This design was run with a modified .lib file in place of the original IHP SG13G2 PDK's. Gate delays, capacitances and power were changed (see the excerpt below), so these are not the results of the original IHP SG13G2. The PDK's .lef, .gds and wire RC files are unchanged.

[src/rtl/riscv_soft_mem_arb.sv]
// riscv_soft_mem_arb
//   Arbitrates the instruction-fetch and data request channels onto a single
//   memory port with at most one request outstanding. Grants are round-robin
//   when both requesters are valid; the priority bit starts out favouring the
//   data side.
//
// Ports
//   clk, reset              : single clock, asynchronous active-high reset
//   icache_req_*            : instruction fetch request (valid/ready/addr)
//   icache_resp_*           : instruction response (valid/data, 32 bits)
//   dcache_req_*            : data request (valid/ready/addr/op/op_type/data)
//   dcache_resp_*           : data response (valid/data)
//   mem_req_*               : shared memory request (valid/ready/addr/op/op_type/data)
//   mem_resp_*              : shared memory response (valid/data)
//
// Op encoding: 2'b00 load, 2'b01 store, 2'b10 fence. Every accepted request,
// including a fence, is completed by exactly one mem_resp_valid pulse.
module riscv_soft_mem_arb #(
  parameter int unsigned XPR_LEN = 32
) (
  input  logic               clk,
  input  logic               reset,

  input  logic               icache_req_valid,
  output logic               icache_req_ready,
  input  logic [XPR_LEN-1:0] icache_req_addr,
  output logic               icache_resp_valid,
  output logic [31:0]        icache_resp_data,

  input  logic               dcache_req_valid,
  output logic               dcache_req_ready,
  input  logic [XPR_LEN-1:0] dcache_req_addr,
  input  logic [1:0]         dcache_req_op,
  input  logic [2:0]         dcache_req_op_type,
  input  logic [XPR_LEN-1:0] dcache_req_data,
  output logic               dcache_resp_valid,
  output logic [XPR_LEN-1:0] dcache_resp_data,

  output logic               mem_req_valid,
  input  logic               mem_req_ready,
  output logic [XPR_LEN-1:0] mem_req_addr,
  output logic [1:0]         mem_req_op,
  output logic [2:0]         mem_req_op_type,
  output logic [XPR_LEN-1:0] mem_req_data,
  input  logic               mem_resp_valid,
  input  logic [XPR_LEN-1:0] mem_resp_data
);

  localparam logic [1:0] MEM_LOAD    = 2'b00;
  localparam logic [2:0] IFETCH_TYPE = 3'b010;

  typedef enum logic [1:0] {
    IDLE,
    ISSUE,
    WAIT
  } state_t;

  state_t               state_q, state_d;
  logic                 prio_dc_q, prio_dc_d;   // 1: dcache wins a tie
  logic                 owner_dc_q, owner_dc_d; // 1: outstanding request is dcache's
  logic [XPR_LEN-1:0]   addr_q, addr_d;
  logic [1:0]           op_q, op_d;
  logic [2:0]           op_type_q, op_type_d;
  logic [XPR_LEN-1:0]   data_q, data_d;

  logic                 grant_dc;
  logic                 grant_ic;
  logic                 in_idle;

  // The two grants are mutually exclusive by construction.
  always_comb begin
    grant_dc = dcache_req_valid && (!icache_req_valid ||  prio_dc_q);
    grant_ic = icache_req_valid && (!dcache_req_valid || !prio_dc_q);
  end

  // State is already IDLE while reset is held, so readys are explicitly
  // masked to keep the requesters from handshaking during reset.
  assign in_idle          = (state_q == IDLE) && !reset;
  assign dcache_req_ready = in_idle && grant_dc;
  assign icache_req_ready = in_idle && grant_ic;

  always_comb begin
    state_d    = state_q;
    prio_dc_d  = prio_dc_q;
    owner_dc_d = owner_dc_q;
    addr_d     = addr_q;
    op_d       = op_q;
    op_type_d  = op_type_q;
    data_d     = data_q;
    case (state_q)
      IDLE: begin
        if (grant_dc) begin
          addr_d     = dcache_req_addr;
          op_d       = dcache_req_op;
          op_type_d  = dcache_req_op_type;
          data_d     = dcache_req_data;
          owner_dc_d = 1'b1;
          prio_dc_d  = 1'b0;
          state_d    = ISSUE;
        end else if (grant_ic) begin
          addr_d     = icache_req_addr;
          op_d       = MEM_LOAD;
          op_type_d  = IFETCH_TYPE;
          data_d     = '0;
          owner_dc_d = 1'b0;
          prio_dc_d  = 1'b1;
          state_d    = ISSUE;
        end
      end
      ISSUE: begin
        if (mem_req_ready) begin
          state_d = WAIT;
        end
      end
      WAIT: begin
        if (mem_resp_valid) begin
          state_d = IDLE;
        end
      end
      default: state_d = IDLE;
    endcase
  end

  always_ff @(posedge clk or posedge reset) begin
    if (reset) begin
      state_q    <= IDLE;
      prio_dc_q  <= 1'b1;
      owner_dc_q <= 1'b0;
      addr_q     <= '0;
      op_q       <= '0;
      op_type_q  <= '0;
      data_q     <= '0;
    end else begin
      state_q    <= state_d;
      prio_dc_q  <= prio_dc_d;
      owner_dc_q <= owner_dc_d;
      addr_q     <= addr_d;
      op_q       <= op_d;
      op_type_q  <= op_type_d;
      data_q     <= data_d;
    end
  end

  assign mem_req_valid   = (state_q == ISSUE);
  assign mem_req_addr    = addr_q;
  assign mem_req_op      = op_q;
  assign mem_req_op_type = op_type_q;
  assign mem_req_data    = data_q;

  // Responses pass straight through in the cycle they arrive; data is
  // forced to zero whenever the matching valid is low.
  assign dcache_resp_valid = (state_q == WAIT) && mem_resp_valid &&  owner_dc_q;
  assign icache_resp_valid = (state_q == WAIT) && mem_resp_valid && !owner_dc_q;
  assign dcache_resp_data  = dcache_resp_valid ? mem_resp_data       : '0;
  assign icache_resp_data  = icache_resp_valid ? mem_resp_data[31:0] : '0;

endmodule

[config.mk]
export PLATFORM = ihp-sg13g2
export DESIGN_NAME = riscv_soft_mem_arb
export DESIGN_NICKNAME = d
export VERILOG_FILES = /design/src/rtl/riscv_soft_mem_arb.sv
export SDC_FILE = /design/constraint.sdc
export NUM_CORES = 1
export LEC_CHECK = 0
export ABC_AREA = 1
export ABC_CLOCK_PERIOD_IN_PS = 3400
export BUFFER_PORTS_ARGS = -buffer_cell sg13g2_buf_4
export CAP_MARGIN = 20
export CORE_MARGIN = 20
export CORE_UTILIZATION = 35
export DETAILED_ROUTE_END_ITERATION = 12
export LIB_FILES = /design/modified/sg13g2_stdcell_typ_1p20V_25C.lib
export PLACE_DENSITY = 0.66
export SYNTH_ARGS = -nofsm -noshare
export SYNTH_HDL_FRONTEND = slang
export SYNTH_SLANG_ARGS = --single-unit
[constraint.sdc]
create_clock -name clk -period 3.4 [get_ports clk]
set_clock_uncertainty 0.05 [all_clocks]
set_input_delay 0.34 -clock clk [delete_from_list [all_inputs] [get_ports clk]]
set_output_delay 0.34 -clock clk [all_outputs]
set_load 0.005 [all_outputs]
[ihp-sg13g2_excerpts/config.mk]
# Some lines of ihp-sg13g2/config.mk
# A value set with ?= is a default, which the design's own settings replace.
export DONT_USE_CELLS += \
sg13g2_lgcp_1 \
sg13g2_sighold \
sg13g2_slgcp_1 \
sg13g2_dfrbp_2
export MIN_ROUTING_LAYER    ?= Metal2
export MAX_ROUTING_LAYER    ?= Metal5
[ihp-sg13g2_excerpts/tech.lef]
# Some lines of ihp-sg13g2/lef/sg13g2_tech.lef
LAYER Metal1
  TYPE ROUTING ;
  DIRECTION HORIZONTAL ;
  PITCH 0.42 ;
  WIDTH 0.16 ;
END Metal1
LAYER Metal2
  TYPE ROUTING ;
  DIRECTION VERTICAL ;
  PITCH 0.48 ;
  WIDTH 0.20 ;
END Metal2
LAYER Metal3
  TYPE ROUTING ;
  DIRECTION HORIZONTAL ;
  PITCH 0.42 ;
  WIDTH 0.20 ;
END Metal3
LAYER Metal4
  TYPE ROUTING ;
  DIRECTION VERTICAL ;
  PITCH 0.48 ;
  WIDTH 0.20 ;
END Metal4
LAYER Metal5
  TYPE ROUTING ;
  DIRECTION HORIZONTAL ;
  PITCH 0.42 ;
  WIDTH 0.20 ;
END Metal5
# Some lines of ihp-sg13g2/lef/sg13g2_stdcell.lef
SITE CoreSite
  CLASS CORE ;
  SIZE 0.48 BY 3.78 ;
END CoreSite
[ihp-sg13g2_excerpts/setRC.tcl]
# Some lines of ihp-sg13g2/setRC.tcl
# Resistance in kohm and capacitance in pF, per um of wire. Final timing uses extracted values instead.
set_layer_rc -layer Metal2 -resistance 2.53519E-03 -capacitance 1.69121E-04
set_layer_rc -layer Metal3 -resistance 1.54329E-03 -capacitance 1.82832E-04
set_layer_rc -layer Metal4 -resistance 6.31424E-04 -capacitance 1.66454E-04
set_layer_rc -layer Metal5 -resistance 6.84051E-04 -capacitance 8.57431E-05
set_wire_rc -signal -resistance 2.07259E-03 -capacitance 1.73072E-04
set_wire_rc -clock -resistance 2.48603E-03 -capacitance 1.44812E-04
[ihp-sg13g2_excerpts/modified/cells.lib]
/* Modified .lib (not the original IHP SG13G2 values) */
/* Excerpt of the modified library that the flow read. Cells: for some kinds of gate, the type with
   the most instances after synthesis of the first run. Some cells of the worst setup path after
   synthesis of the first run are included. Delay tables are given for some arcs of that path, cut
   to the rows and columns near its slews and loads. Further tables are examples, with their first
   few index points only. Everything else is left out. */
/* /design/modified/sg13g2_stdcell_typ_1p20V_25C.lib (modified) */
library (sg13g2_stdcell_typ_1p20V_25C) {
  delay_model : table_lookup;
  capacitive_load_unit (1,pf);
  leakage_power_unit : "1pW";
  time_unit : "1ns";
  voltage_unit : "1V";
  nom_voltage : 1.2;
  power_lut_template (POWER_7x7ds1) {
    variable_1 : input_transition_time;
    variable_2 : total_output_net_capacitance;
  }
  lu_table_template (TIMING_DELAY_7x7ds1) {
    variable_1 : input_net_transition;
    variable_2 : total_output_net_capacitance;
  }
  power_lut_template (passive_POWER_7x1ds1) {
    variable_1 : input_transition_time;
  }
  cell (sg13g2_a21oi_1) {
    area : 9.072;
    cell_leakage_power : 104.174;
    pin (Y) {
      direction : "output";
      function : "!((A1*A2)+B1)";
      timing () {
        related_pin : "A1";
        timing_sense : negative_unate;
        timing_type : combinational;
        cell_rise (TIMING_DELAY_7x7ds1) {
          index_1 ("0.0186, 0.0966, 0.174");
          index_2 ("0.001, 0.0234, 0.039");
          values ( \
            "0.0473793, 0.18049, 0.271423", \
            "0.0733743, 0.213274, 0.304635", \
            "0.087604, 0.240837, 0.333361" \
          );
        }
      }
      internal_power () {
        related_pin : "B1";
        rise_power (POWER_7x7ds1) {
          index_1 ("0.0186, 0.0966");
          index_2 ("0.001, 0.0234, 0.039");
          values ( \
            "0.00306464, 0.00367611, 0.0036197", \
            "0.00298341, 0.00333601, 0.00340165" \
          );
        }
      }
    }
    pin (A1) {
      direction : "input";
      capacitance : 0.0039181;
      rise_capacitance : 0.0038817;
      fall_capacitance : 0.0039545;
    }
    pin (A2) {
      direction : "input";
      capacitance : 0.00396434;
      rise_capacitance : 0.00402457;
      fall_capacitance : 0.00390411;
    }
    pin (B1) {
      direction : "input";
      capacitance : 0.00374178;
      rise_capacitance : 0.00383344;
      fall_capacitance : 0.00365013;
    }
  }
  cell (sg13g2_buf_2) {
    area : 9.072;
    cell_leakage_power : 112.558;
    pin (X) {
      direction : "output";
      function : "A";
      timing () {
        related_pin : "A";
        timing_sense : positive_unate;
        timing_type : combinational;
        cell_rise (TIMING_DELAY_7x7ds1) {
          index_1 ("0.0186, 0.0966");
          index_2 ("0.001, 0.0468, 0.078");
          values ( \
            "0.0695247, 0.15649, 0.210759", \
            "0.11595, 0.204257, 0.258466" \
          );
        }
      }
    }
    pin (A) {
      direction : "input";
      capacitance : 0.00275022;
      rise_capacitance : 0.00279615;
      fall_capacitance : 0.0027043;
    }
  }
  cell (sg13g2_dfrbpq_1) {
    area : 48.9888;
    cell_leakage_power : 290.994;
    pin (Q) {
      direction : "output";
      function : "IQ";
      timing () {
        related_pin : "CLK";
        timing_sense : non_unate;
        timing_type : rising_edge;
        cell_rise (TIMING_DELAY_7x7ds1) {
          index_1 ("0.0186, 0.0966, 0.174");
          index_2 ("0.001, 0.0234");
          values ( \
            "0.164128, 0.232634", \
            "0.203577, 0.272687", \
            "0.23053, 0.299513" \
          );
        }
      }
    }
    pin (CLK) {
      direction : "input";
      capacitance : 0.00279738;
      rise_capacitance : 0.00299904;
      fall_capacitance : 0.0025621;
      internal_power () {
        rise_power (passive_POWER_7x1ds1) {
          index_1 ("0.0186, 0.0966, 0.174");
          values ( \
            "0.0133666, 0.0128992, 0.0129311" \
          );
        }
      }
    }
    pin (D) {
      direction : "input";
      capacitance : 0.00143382;
      rise_capacitance : 0.00142363;
      fall_capacitance : 0.00144402;
    }
    pin (RESET_B) {
      direction : "input";
      capacitance : 0.00513753;
      rise_capacitance : 0.00514756;
      fall_capacitance : 0.00512916;
    }
    ff (IQ,IQN) {
      clear : "RESET_B'";
      clocked_on : "CLK";
      next_state : "D";
    }
  }
  cell (sg13g2_inv_1) {
    area : 5.4432;
    cell_leakage_power : 47.8824;
    pin (Y) {
      direction : "output";
      function : "!(A)";
      timing () {
        related_pin : "A";
        timing_sense : negative_unate;
        timing_type : combinational;
        cell_rise (TIMING_DELAY_7x7ds1) {
          index_1 ("0.0186, 0.0966");
          index_2 ("0.18, 0.3");
          values ( \
            "0.772078, 1.26574", \
            "0.839687, 1.33237" \
          );
        }
      }
    }
    pin (A) {
      direction : "input";
      capacitance : 0.00435852;
      rise_capacitance : 0.00443718;
      fall_capacitance : 0.00427988;
    }
  }
  cell (sg13g2_mux2_1) {
    area : 18.144;
    cell_leakage_power : 199.535;
    pin (X) {
      direction : "output";
      function : "(!S*A0)+(S*A1)";
      timing () {
        related_pin : "A0";
        timing_sense : positive_unate;
        timing_type : combinational;
        cell_rise (TIMING_DELAY_7x7ds1) {
          index_1 ("0.0186, 0.0966, 0.174");
          index_2 ("0.001, 0.0234");
          values ( \
            "0.0832059, 0.157582", \
            "0.120608, 0.195335", \
            "0.14606, 0.221728" \
          );
        }
      }
    }
    pin (A0) {
      direction : "input";
      capacitance : 0.00314202;
      rise_capacitance : 0.00319;
      fall_capacitance : 0.00309403;
    }
    pin (A1) {
      direction : "input";
      capacitance : 0.00325961;
      rise_capacitance : 0.0033074;
      fall_capacitance : 0.00321182;
    }
    pin (S) {
      direction : "input";
      capacitance : 0.00570685;
      rise_capacitance : 0.00575915;
      fall_capacitance : 0.00565455;
    }
  }
  cell (sg13g2_nand2_1) {
    area : 7.2576;
    cell_leakage_power : 52.8096;
    pin (Y) {
      direction : "output";
      function : "!(A*B)";
      timing () {
        related_pin : "B";
        timing_sense : negative_unate;
        timing_type : combinational;
        cell_fall (TIMING_DELAY_7x7ds1) {
          index_1 ("1.263, 2.5074");
          index_2 ("0.001, 0.0234, 0.039");
          values ( \
            "0.21194, 0.623206, 0.795802", \
            "0.28306, 0.849507, 1.09353" \
          );
        }
      }
    }
    pin (A) {
      direction : "input";
      capacitance : 0.00294365;
      rise_capacitance : 0.00298619;
      fall_capacitance : 0.0029011;
    }
    pin (B) {
      direction : "input";
      capacitance : 0.00303768;
      rise_capacitance : 0.00315795;
      fall_capacitance : 0.0029174;
    }
  }
  cell (sg13g2_nor2_1) {
    area : 7.2576;
    cell_leakage_power : 51.4126;
    pin (Y) {
      direction : "output";
      function : "!(A+B)";
      timing () {
        related_pin : "A";
        timing_sense : negative_unate;
        timing_type : combinational;
        cell_rise (TIMING_DELAY_7x7ds1) {
          index_1 ("0.174, 0.3294, 0.6408, 1.263");
          index_2 ("0.001, 0.0234, 0.039");
          values ( \
            "0.105147, 0.309803, 0.432051", \
            "0.126234, 0.373812, 0.504659", \
            "0.151652, 0.475342, 0.627913", \
            "0.185567, 0.61996, 0.813797" \
          );
        }
      }
      internal_power () {
        related_pin : "B";
        rise_power (POWER_7x7ds1) {
          index_1 ("0.0186, 0.0966, 0.174");
          index_2 ("0.001, 0.0234, 0.039");
          values ( \
            "0.00287702, 0.00341514, 0.00341837", \
            "0.00276958, 0.0030889, 0.00313465", \
            "0.00296805, 0.00306041, 0.00308493" \
          );
        }
      }
    }
    pin (A) {
      direction : "input";
      capacitance : 0.00450021;
      rise_capacitance : 0.00445803;
      fall_capacitance : 0.00454239;
    }
    pin (B) {
      direction : "input";
      capacitance : 0.00432021;
      rise_capacitance : 0.0044293;
      fall_capacitance : 0.0042111;
    }
  }
  cell (sg13g2_o21ai_1) {
    area : 9.072;
    cell_leakage_power : 149.435;
    pin (Y) {
      direction : "output";
      function : "!((A1+A2)*B1)";
      timing () {
        related_pin : "A1";
        timing_sense : negative_unate;
        timing_type : combinational;
        cell_rise (TIMING_DELAY_7x7ds1) {
          index_1 ("0.0186, 0.0966");
          index_2 ("0.001, 0.0234");
          values ( \
            "0.10962, 0.366748", \
            "0.156371, 0.419892" \
          );
        }
      }
    }
    pin (A1) {
      direction : "input";
      capacitance : 0.00448416;
      rise_capacitance : 0.00460736;
      fall_capacitance : 0.00436096;
    }
    pin (A2) {
      direction : "input";
      capacitance : 0.004443;
      rise_capacitance : 0.00469163;
      fall_capacitance : 0.00419437;
    }
    pin (B1) {
      direction : "input";
      capacitance : 0.00426881;
      rise_capacitance : 0.00438849;
      fall_capacitance : 0.00414912;
    }
  }
}
(results with the modified .lib)
=== Cells and area after synthesis of the first run, for the excerpt's cell types ===
{| class="wikitable"
|+ Instances and area
! cell type !! number !! area (µm²)
|-
| a21oi_1 || 101 || 916.3
|-
| nor2_1 || 97 || 704.0
|-
| inv_1 || 75 || 408.2
|-
| dfrbpq_1 || 73 || 3,576.2
|-
| nand2_1 || 44 || 319.3
|-
| mux2_1 || 36 || 653.2
|-
| buf_2 || 19 || 172.4
|-
| o21ai_1 || 1 || 9.1
|-
| types not in the excerpt (11) || 28 || 366.5
|-
| total || 474 || 7,125.1
|}

=== Worst setup path after synthesis of the first run, arc by arc ===
OpenSTA, ideal clock, no wires.

* Path kind: input to output
* Input arrival: 0.3400 ns

{| class="wikitable"
|+ Arc by arc
! cell type !! pins !! edge in and out !! input slew (ns) !! load (pF) !! cell delay (ns) !! output arrival (ns)
|-
| inv_1 || A->Y || fall->rise || 0.0000 || 0.3789 || 1.5747 || 1.9147
|-
| nand2_1 || B->Y || rise->fall || 2.2778 || 0.0088 || 0.4561 || 2.3708
|-
| nor2_1 || A->Y || fall->rise || 0.4025 || 0.0050 || 0.1796 || 2.5504
|}

* Data arrival time: 2.5504 ns
* Data required time: 3.0100 ns
* Slack: 0.4596 ns

(results with the modified .lib)
==> metrics, run 1 <==
HPWL after DPL=19400 microns; Slowest Stage Delay on Critical Path=0.25 ns; 1st-iter DRT viols=168; Initial Util=0.3586; clk buf depth=2; Seq cells post-synth=73; Worst Hold Launch=mem_req_ready; Hold Crit Depth=2; share of layout cells above drive strength 1=0.3927; total gr overflow=0; Arr. time, crit path=2.01 ns; drc violations=0; post-DR vias/cell=5.039; Final Wtd Congestion=0.6183; DR WL Metal4=221 microns; status=finished, violations left; sequential power share=0.484; CTS hold repair buffers=0; Min Clock Period, post-route=2.403 ns; Ports=277; Cells after Synth=474; TritonCTS clock tree=done; WP data required=3.01 ns; Port Buffers=276; worst skew pair latency=0.37 ns; First-pass DRT Iterations=4; # diodes=0; Metal3 wire length=10510 microns; Internal Power=3.623 mW; failing checks=fanout limit; Final Setup Violations=0; Final nets=931; ANT nets after route=0; PD cells=394.2 nW/um^2; CTS Sinks=73; Yosys warnings=1; Fill cells=1077; dpl ws=1.235 ns; GRT Resource Usage Total=0.08899; Clock Power Share=0.214; sequential-to-total area share from yosys stat=0.5019; P_sw=1.096 mW; largest net degree at the start of global routing=17; final hold vios=0; site row count=37; Die Area=33370 sq um; Yosys cell types=19; most frequent cells in the layout=buf_4 (276), a21oi_1 (101), nor2_1 (97); RSZ-0062 raised after global routing=no; vias in the first global route=4448; Crit-path slowest cell=buf_1; Synth Cell Area=7125 sq um; htree depth=4; # resized after CTS=0; flop2flop setup slack=1.71 ns; RR Endpoint=mem_req_addr[28]$_DFFE_PP0P_; Die Y-Extent=182.7 microns; Least-Margin Pin Slew=0.3379 ns; sw frac=0.2322; crit-path cells=inv_4 > nand3_1 > nor2_2 > inv_4 > buf_1 > buf_1 > nor2_1 > buf_4; TritonCTS Buffers=17; Final TNS setup=0 ns; tap cell count=0; detailed-route wire length per cell=27.94 microns; Max Freq=416.2 MHz; PnR worst setup slack=0.9972 ns; WS Path Type=reg2out; Worst R2R Path Depth=6; Combinational Power Share=0.302; Core Area=19870 sq um; hold crit path type=in2reg; Min-Delay Endpoint=state_q[1]$_DFFE_PP0P_; wire length on Metal2=11530 microns; max_cap viols=0; nature of the critical path startpoint=register; max_slew headroom=0.8652; Area Growth Syn to Fin=68.02%; CTS Root Cell=buf_8; most common cell after layout, fill and taps aside=buf_4; Die W=182.7 microns; VDD IR max=3048 uV; fin crit share=0.7067; syn_area_per_cell=15.03 sq um; clk slew on worst S/H paths=0.04 ns; worst flop-to-flop path startpoint=state_q[0]$_DFFE_PP0P_; Pins Over Slew Limit=0; Setup Buffers After CTS=0; max-fanout violation count=1; final wirelength=22270 microns; routed vias=4016; Synth Net Count=613; initial antenna violation count=0; Worst Path Max Fanout=8; DR top layer=Metal5; first-pass GRT wire length=32890 microns; leakage power=374.3 nW; crit path capture type=output port
-- metal layers --
metal   up-vias  GRT usage
Metal1     2185          -
Metal2     1782     0.2177
Metal3       47     0.1462
Metal4        2          0
Metal5        -          0
-- logic make-up (layout without fill, tap and decap cells) --
family / Yosys count / after routing / share of synthesized area
AOI/OAI and AO/OA: 105 / 105 / 0.1357
buffers and inverters: 111 / 434 / 0.1151
DFF: 73 / 73 / 0.5019
muxes: 36 / 36 / 0.09167
and+or+nand+nor: 149 / 149 / 0.1556
-- cells in the mapped netlist --
library cell / instances / share of area
nor2_2: 5 / 0.0076
buf_1: 5 / 0.0051
buf_8: 6 / 0.020
a21oi_2: 2 / 0.0041
nand2_1: 44 / 0.045
nand3_1: 1 / 0.0013
nor3_1: 1 / 0.0013
inv_2: 2 / 0.0020
nor2b_2: 1 / 0.0018
dfrbpq_1: 73 / 0.50
buf_2: 19 / 0.024
a21o_1: 1 / 0.0018
inv_1: 75 / 0.057
buf_4: 1 / 0.0020
a21oi_1: 101 / 0.13
nor2_1: 97 / 0.099
inv_4: 3 / 0.0046
mux2_1: 36 / 0.092
o21ai_1: 1 / 0.0013
-- power by group through the flow --
stage / registers (mW) / clock network (mW) / logic [mW]
floorplan: 2.27 / 0 / 0.664
global placement: 2.30 / 0 / 1.43
detailed placement: 2.30 / 0 / 1.45
CTS: 2.29 / 1.03 / 1.45
global route: 2.32 / 1.06 / 1.56
finish: 2.29 / 1.01 / 1.43
-- through the flow --
stage          cell area (sq um)  hold slack, ns  utilization  power, mW  std cells
6_report                   11970          0.1294       0.6024      4.719        797
3_3_place_gp               11160          0.2847       0.5615      3.725        773
3_5_place_dp               11160          0.2857       0.5615      3.751        773
5_1_grt                    11970          0.1090       0.6024      4.937        797
4_1_cts                    11970          0.1105       0.6024      4.770        797
2_1_floorplan               7125          0.2773            -      2.936        474
-- final cells by class --
class                           instances  area (sq um)  area share
Clock buffer                           24         812.9     0.06790
Inverter                               80         455.4     0.03804
Timing Repair Buffer                  330          4398      0.3674
Sequential cell                        73          3576      0.2987
Multi-Input combinational cell        290          2729      0.2279
-- critical path: cells and delay by family (launching register included) --
| kind | cells | cell delay (ns) |
|---|---|---|
| buffers and inverters | 5 | 0.76 |
| DFF | 1 | 0.24 |
| and+or+nand+nor | 3 | 0.63 |
-- flip-flops by register name, indices dropped and copies added (netlist names) --
register / flops
mem_req_addr: 32
state_q: 2
prio_dc_q: 1
mem_req_data: 32
mem_req_op_type: 3
owner_dc_q: 1
mem_req_op: 2
-- worst max-delay path by stage --
stage	from	endpoint	slack, ns	cells after the start
floorplan	reset	icache_req_ready	0.46	3
global placement	mem_resp_valid	icache_resp_data[28]	1.32	8
detailed placement	mem_resp_valid	icache_resp_data[28]	1.24	8
CTS	state_q[0]$_DFFE_PP0P_	icache_resp_data[28]	0.97	8
global route	state_q[0]$_DFFE_PP0P_	icache_resp_data[28]	0.88	8
finish	state_q[0]$_DFFE_PP0P_	icache_resp_data[28]	1.0	8
No activity file was read; power rests on OpenSTA's default activity.
==> run 2: changes to the inputs <==
--- a/config.mk
+++ b/config.mk
@@ -6,14 +6,14 @@
 export NUM_CORES = 1
 export LEC_CHECK = 0
 export ABC_AREA = 1
-export ABC_CLOCK_PERIOD_IN_PS = 3400
+export ABC_CLOCK_PERIOD_IN_PS = 2210
 export BUFFER_PORTS_ARGS = -buffer_cell sg13g2_buf_4
 export CAP_MARGIN = 20
 export CORE_MARGIN = 20
 export CORE_UTILIZATION = 35
 export DETAILED_ROUTE_END_ITERATION = 12
 export LIB_FILES = /design/modified/sg13g2_stdcell_typ_1p20V_25C.lib
-export PLACE_DENSITY = 0.66
+export PLACE_DENSITY = 0.69
 export SYNTH_ARGS = -nofsm -noshare
 export SYNTH_HDL_FRONTEND = slang
 export SYNTH_SLANG_ARGS = --single-unit
==> constraint.sdc (replaced) <==
create_clock -name clk -period 2.21 [get_ports clk]
set_clock_uncertainty 0.05 [all_clocks]
set_input_delay 0.221 -clock clk [delete_from_list [all_inputs] [get_ports clk]]
set_output_delay 0.221 -clock clk [all_outputs]
set_load 0.005 [all_outputs]
(results with the modified .lib)
==> run 2 against run 1 <==
The run still ends with fanout limit unresolved. Total power rose by 55%. Combinational power up 56%. Clock power up 53%. Utilization is 1.5 points higher. Die area did not move. Largest cell class unchanged.
==> metrics, run 2 (same netlist as run 1, synthesis figures left out) <==
status=finished, violations left; failing checks=fanout limit; sw frac=0.2316 (-0.0005978); fin crit share=0.9047; max_cap viols=0 (unchanged); Port Buffers=276 (unchanged); CTS Sinks=73 (unchanged); drc violations=0 (unchanged); HPWL after DPL=19240 microns (-0.80%); Ports=277 (unchanged); Slowest Stage Delay on Critical Path=0.25 ns (about the same); post-route core utilization=0.6178 (+0.01534); share of layout cells above drive strength 1=0.3917 (-0.001046); first-pass GRT wire length=32830 microns (-0.17%); Final nets=951 (+2.1%); vias in the first global route=4424 (-0.54%); final wirelength=22500 microns (+1.1%); worst skew pair latency=0.38 ns (about the same); Finished Cell Area=12280 sq um (+2.5%); Core Area=19870 sq um (unchanged); Die Area=33370 sq um (unchanged); TritonCTS clock tree=done; Initial Util=0.3586 (unchanged); PD cells=594.5 nW/um^2 (+51%); P_sw=1.691 mW (+54%); Final TNS setup=0 ns (unchanged); Die Y-Extent=182.7 microns (unchanged); GRT Resource Usage Total=0.08908 (about the same); Area Growth Syn to Fin=72.29%; largest net degree at the start of global routing=17 (unchanged); leakage power=370.1 nW (-1.1%); detailed-route wire length per cell=27.54 microns (-1.4%); Final Wtd Congestion=0.6226 (+0.70%); final hold vios=0 (unchanged); WS Path Type=reg2out; # resized after CTS=0 (unchanged); Least-Margin Pin Slew=0.3824 ns (+0.04457 ns); Worst Path Max Fanout=8 (unchanged); sequential power share=0.482 (-0.002); post-DR vias/cell=5.035 (about the same); crit-path cells=inv_4 > nand3_1 > buf_4 > nor2_2 > inv_4 > buf_1 > nor2_1 > buf_4; hold crit path type=in2reg; Die W=182.7 microns (unchanged); max-fanout violation count=1 (unchanged); clk buf depth=2 (unchanged); Worst Hold Margin=0.01646 ns (-0.1129 ns); nature of the critical path startpoint=register; site row count=37 (unchanged); Worst Path Buf+Inv=5 (unchanged); Placed Instance Area=11210 sq um (+0.49%); First-pass DRT Iterations=4 (unchanged); # diodes=0 (unchanged); Max Freq=500.1 MHz; max_slew headroom=0.8475 (-0.01777); CTS Root Cell=buf_8; Crit-path slowest cell=dfrbpq_1; Pins Over Slew Limit=0 (unchanged); most common cell after layout, fill and taps aside=buf_4; 1st-iter DRT viols=156 (-7.1%); cell family with most CP delay=buffers and inverters; power consumption=7.298 mW (+55%); routed vias=4114 (+2.4%); Arr. time, crit path=1.73 ns (-0.28 ns); Min Clock Period, post-route=1.999 ns; initial antenna violation count=0 (unchanged); Final Setup Violations=0 (unchanged); total gr overflow=0 (unchanged); Internal Power=5.607 mW (+55%); Clock Power Share=0.212 (-0.002); crit path capture type=output port; Combinational Power Share=0.306 (+0.004); WP data required=1.94 ns (-1.07 ns); ANT nets after route=0 (unchanged); tap cell count=0 (unchanged); htree depth=4 (unchanged); most frequent cells in the layout=buf_4 (277), a21oi_1 (101), nor2_1 (97); VDD IR max=9374 uV (+210%); RSZ-0062 raised after global routing=no; TritonCTS Buffers=17 (unchanged); clk slew on worst S/H paths=0.04 ns (about the same)
## run 2: what timing repair did
item                                   4_1_cts  5_1_grt
endpoints found under the hold margin        9        5
setup endpoints to repair                    0       14
setup buffers                                0        2
hold buffers                                 9        5
## run 2: layout make-up
type	instances	area, sq um
fillers	1032	7595
inverters	80	457.2
multi-input cells	290	2729
flip-flops and latches	73	3576
repair buffers	350	4701
clock buffers	24	812.9
## run 2: worst paths after layout
path                            cells after the start                           end  slack, ns                        start
worst max-delay path                                8           icache_resp_data[9]       0.21       state_q[0]$_DFFE_PP0P_
worst min-delay path                                3   mem_req_addr[0]$_DFFE_PP0P_       0.02           icache_req_addr[0]
worst max register to register                      6  mem_req_addr[26]$_DFFE_PP0P_       0.56       state_q[0]$_DFFE_PP0P_
worst min register to register                      1   mem_req_data[0]$_DFFE_PP0P_       0.29  mem_req_data[0]$_DFFE_PP0P_
max in group asynchronous                           5  mem_req_addr[22]$_DFFE_PP0P_       1.16                        reset
min in group asynchronous                           2   mem_req_data[4]$_DFFE_PP0P_       0.11                        reset
## run 2: tightest hold or removal path, cell delays in order
cell,delay [ns]
buf_4,0.07
nand2_1,0.06
a21oi_1,0.06
## run 2: stage by stage
| stage | instances | setup WS, ns |
|---|---|---|
| finish | 817 | 0.2105 |
| global route | 817 | 0.05790 |
| global placement | 777 | 0.5309 |
| floorplan | 474 | 0.4273 |
| detailed placement | 777 | 0.5069 |
| CTS | 810 | 0.1271 |
## run 2: layer usage
metal	share of wire	wire (microns)	track usage	vias up
Metal5	0	0	0	-
Metal3	0.49	10920	0.1494	36
Metal4	0.0081	182	0	0
Metal2	0.51	11400	0.2141	1849
Metal1	-	-	-	2229
## run 2: power by group through the flow
stage | clock network [mW] | logic (mW) | registers [mW]
global placement | 0 | 2.20 | 3.53
finish | 1.55 | 2.23 | 3.52
CTS | 1.57 | 2.26 | 3.53
global route | 1.63 | 2.42 | 3.57
detailed placement | 0 | 2.24 | 3.54
floorplan | 0 | 1.02 | 3.49
==> run 3: changes to the inputs <==
--- a/config.mk
+++ b/config.mk
@@ -7,7 +7,7 @@
 export LEC_CHECK = 0
 export ABC_AREA = 1
 export ABC_CLOCK_PERIOD_IN_PS = 2210
-export BUFFER_PORTS_ARGS = -buffer_cell sg13g2_buf_4
+export BUFFER_PORTS_ARGS = -buffer_cell sg13g2_buf_2
 export CAP_MARGIN = 20
 export CORE_MARGIN = 20
 export CORE_UTILIZATION = 35
(results with the modified .lib)
==> run 3 against run 2 <==
The run still ends with fanout limit unresolved. Setup slack got worse by 0.013 ns. Register-to-register slack improved by 0.13 ns. Final cell count grew 0.49%. Combinational power is 15% lower. Critical path depth stayed put. Flip-flop and latch count did not move. Clock-buffer cell count unchanged. Sequential power hardly changed.
==> metrics, run 3 (same netlist as run 1, synthesis figures left out) <==
Port Buffers=276 (unchanged); total gr overflow=0 (unchanged); first-pass GRT wire length=31590 microns (-3.8%); # diodes=0 (unchanged); tap cell count=0 (unchanged); Max Freq=496.9 MHz (-0.65%); drc violations=0 (unchanged); Core Area=19870 sq um (unchanged); clk buf depth=2 (unchanged); CTS Sinks=73 (unchanged); area of the multi-input gates=2729 sq um (unchanged); Min Clock Period, post-route=2.013 ns (+0.01317 ns); Min-Delay Endpoint=mem_req_op_type[1]$_DFFE_PP0P_; RSZ-0062 raised after global routing=no; share of layout cells above drive strength 1=0.3922 (+0.0005278); First-pass DRT Iterations=4 (unchanged); Slowest Stage Delay on Critical Path=0.25 ns (about the same); Worst Hold Launch=dcache_req_op_type[1]; Initial Util=0.3586 (unchanged); crit path capture type=output port; PD cells=645.1 nW/um^2 (+8.5%); largest net degree at the start of global routing=17 (unchanged); max_slew headroom=0.8466 (-0.0008490); RR Endpoint=mem_req_data[10]$_DFFE_PP0P_; max-fanout violation count=1 (unchanged); Post-Layout Cell Count=821 (+0.49%); TritonCTS clock tree=done; Die W=182.7 microns (unchanged); Ports=277 (unchanged); failing checks=fanout limit; clk slew on worst S/H paths=0.04 ns (about the same); leakage power=403.6 nW (+9.0%); TritonCTS Buffers=17 (unchanged); Die Y-Extent=182.7 microns (unchanged); worst skew pair latency=0.38 ns (about the same); initial antenna violation count=0 (unchanged); site row count=37 (unchanged); Final Setup Violations=0 (unchanged); HPWL after DPL=18600 microns (-3.3%); hold crit path type=in2reg; fin crit share=0.9107 (+0.005959); Worst Path Max Fanout=7 (-1); Worst Path Buf+Inv=5 (unchanged); post-DR vias/cell=5.082 (+0.92%); routed vias=4172 (+1.4%); nature of the critical path startpoint=register; htree depth=4 (unchanged); Final Wtd Congestion=0.6266 (+0.64%); Worst R2R Path Depth=5 (-1); GRT Resource Usage Total=0.08549 (-0.003588); WP data required=1.94 ns (about the same); max_cap viols=0 (unchanged); crit-path cells=inv_4 > nand3_1 > buf_1 > nor2b_2 > inv_4 > buf_1 > nor2_1 > buf_2; worst flop-to-flop path startpoint=state_q[0]$_DFFE_PP0P_; most common cell after layout, fill and taps aside=buf_2; ANT nets after route=0 (unchanged); final hold vios=0 (unchanged); Fill cells=1123 (+8.8%); Pins Over Slew Limit=0 (unchanged); Cells after DPL=785 (+1.0%); Worst Hold Margin=0.01676 ns (+0.0003020 ns); status=finished, violations left; Crit-path slowest cell=dfrbpq_1; VDD IR max=23240 uV (+150%); Seq. cell area=3576 sq um (unchanged); Area Growth Syn to Fin=51.11%; flop2flop setup slack=0.69 ns (+0.13 ns); 1st-iter DRT viols=178 (+14%); Arr. time, crit path=1.74 ns (about the same); CTS Root Cell=buf_8; Hold Crit Depth=3 (unchanged); most frequent cells in the layout=buf_2 (288), a21oi_1 (101), nor2_1 (97); final wirelength=21810 microns (-3.1%); Die Area=33370 sq um (unchanged); detailed-route wire length per cell=26.57 microns (-3.5%); Least-Margin Pin Slew=0.3846 ns (+0.002128 ns); cell family with most CP delay=buffers and inverters; Final nets=955 (+0.42%); Final TNS setup=0 ns (unchanged); vias in the first global route=4330 (-2.1%); WS Path Type=reg2out
run 3: cell types whose count changed in the layout (fill, tap and decap cells not counted):
cell and change:
buf_2 +277, buf_4 -274, buf_1 +6, dlygate4sd3_1 -4, buf_8 -1
run 3: metrics by stage:
| step | total power [mW] | setup WS (ns) | utilization | instance area, sq um |
|---|---|---|---|---|
| after floorplan | 4.508 | 0.4273 | - | 7127 |
| after global placement | 5.382 | 0.4446 | 0.4911 | 9758 |
| after detailed placement | 5.424 | 0.3843 | 0.4911 | 9758 |
| after CTS | 6.998 | 0.05619 | 0.5393 | 10720 |
| after global routing | 7.260 | 0.01894 | 0.5418 | 10770 |
| final | 6.945 | 0.1974 | 0.5418 | 10770 |
run 3: worst max path at each step:
stage                                       from              endpoint  cells past startpoint
after floorplan                            reset      icache_req_ready                      3
after global placement            mem_resp_valid  icache_resp_data[16]                      8
after detailed placement          mem_resp_valid  icache_resp_data[19]                      8
after CTS                 state_q[0]$_DFFE_PP0P_  icache_resp_data[19]                      8
after global routing      state_q[0]$_DFFE_PP0P_   dcache_resp_data[4]                      8
final                     state_q[0]$_DFFE_PP0P_  dcache_resp_data[27]                      8
run 3: final cells by class:
class,count,area share
Timing Repair Buffer,354,0.2964
Multi-Input combinational cell,290,0.2535
Inverter,80,0.04247
Sequential cell,73,0.3322
Clock buffer,24,0.07550
run 3: report_power, final:
group | internal (mW) | total, mW | switching (mW)
sequential | 3.24 | 3.50 | 0.256
combinational | 0.945 | 1.89 | 0.947
clock | 1.09 | 1.55 | 0.459
total | 5.28 | 6.95 | 1.66
run 3: what timing repair did:
| action | in CTS | in global routing |
|---|---|---|
| hold buffers | 8 | 2 |
| hold endpoints to repair | 8 | 2 |
| setup endpoints to repair | 5 | 17 |
| pin swaps | 1 | 1 |
| gates resized for setup | 0 | 6 |
| setup buffers | 2 | 0 |
run 3: tightest hold or removal path, cell delays in order:
cell and delay (ns):
buf_2 0.07, inv_1 0.05, a21oi_1 0.06
run 3: metal layers:
layer	up-vias	wire length [microns]	global-route usage	share of wire
Metal1	2230	-	-	-
Metal2	1891	11170	0.2061	0.51
Metal3	51	10380	0.1428	0.48
Metal4	0	262	0	0.012
Metal5	-	0	0	0
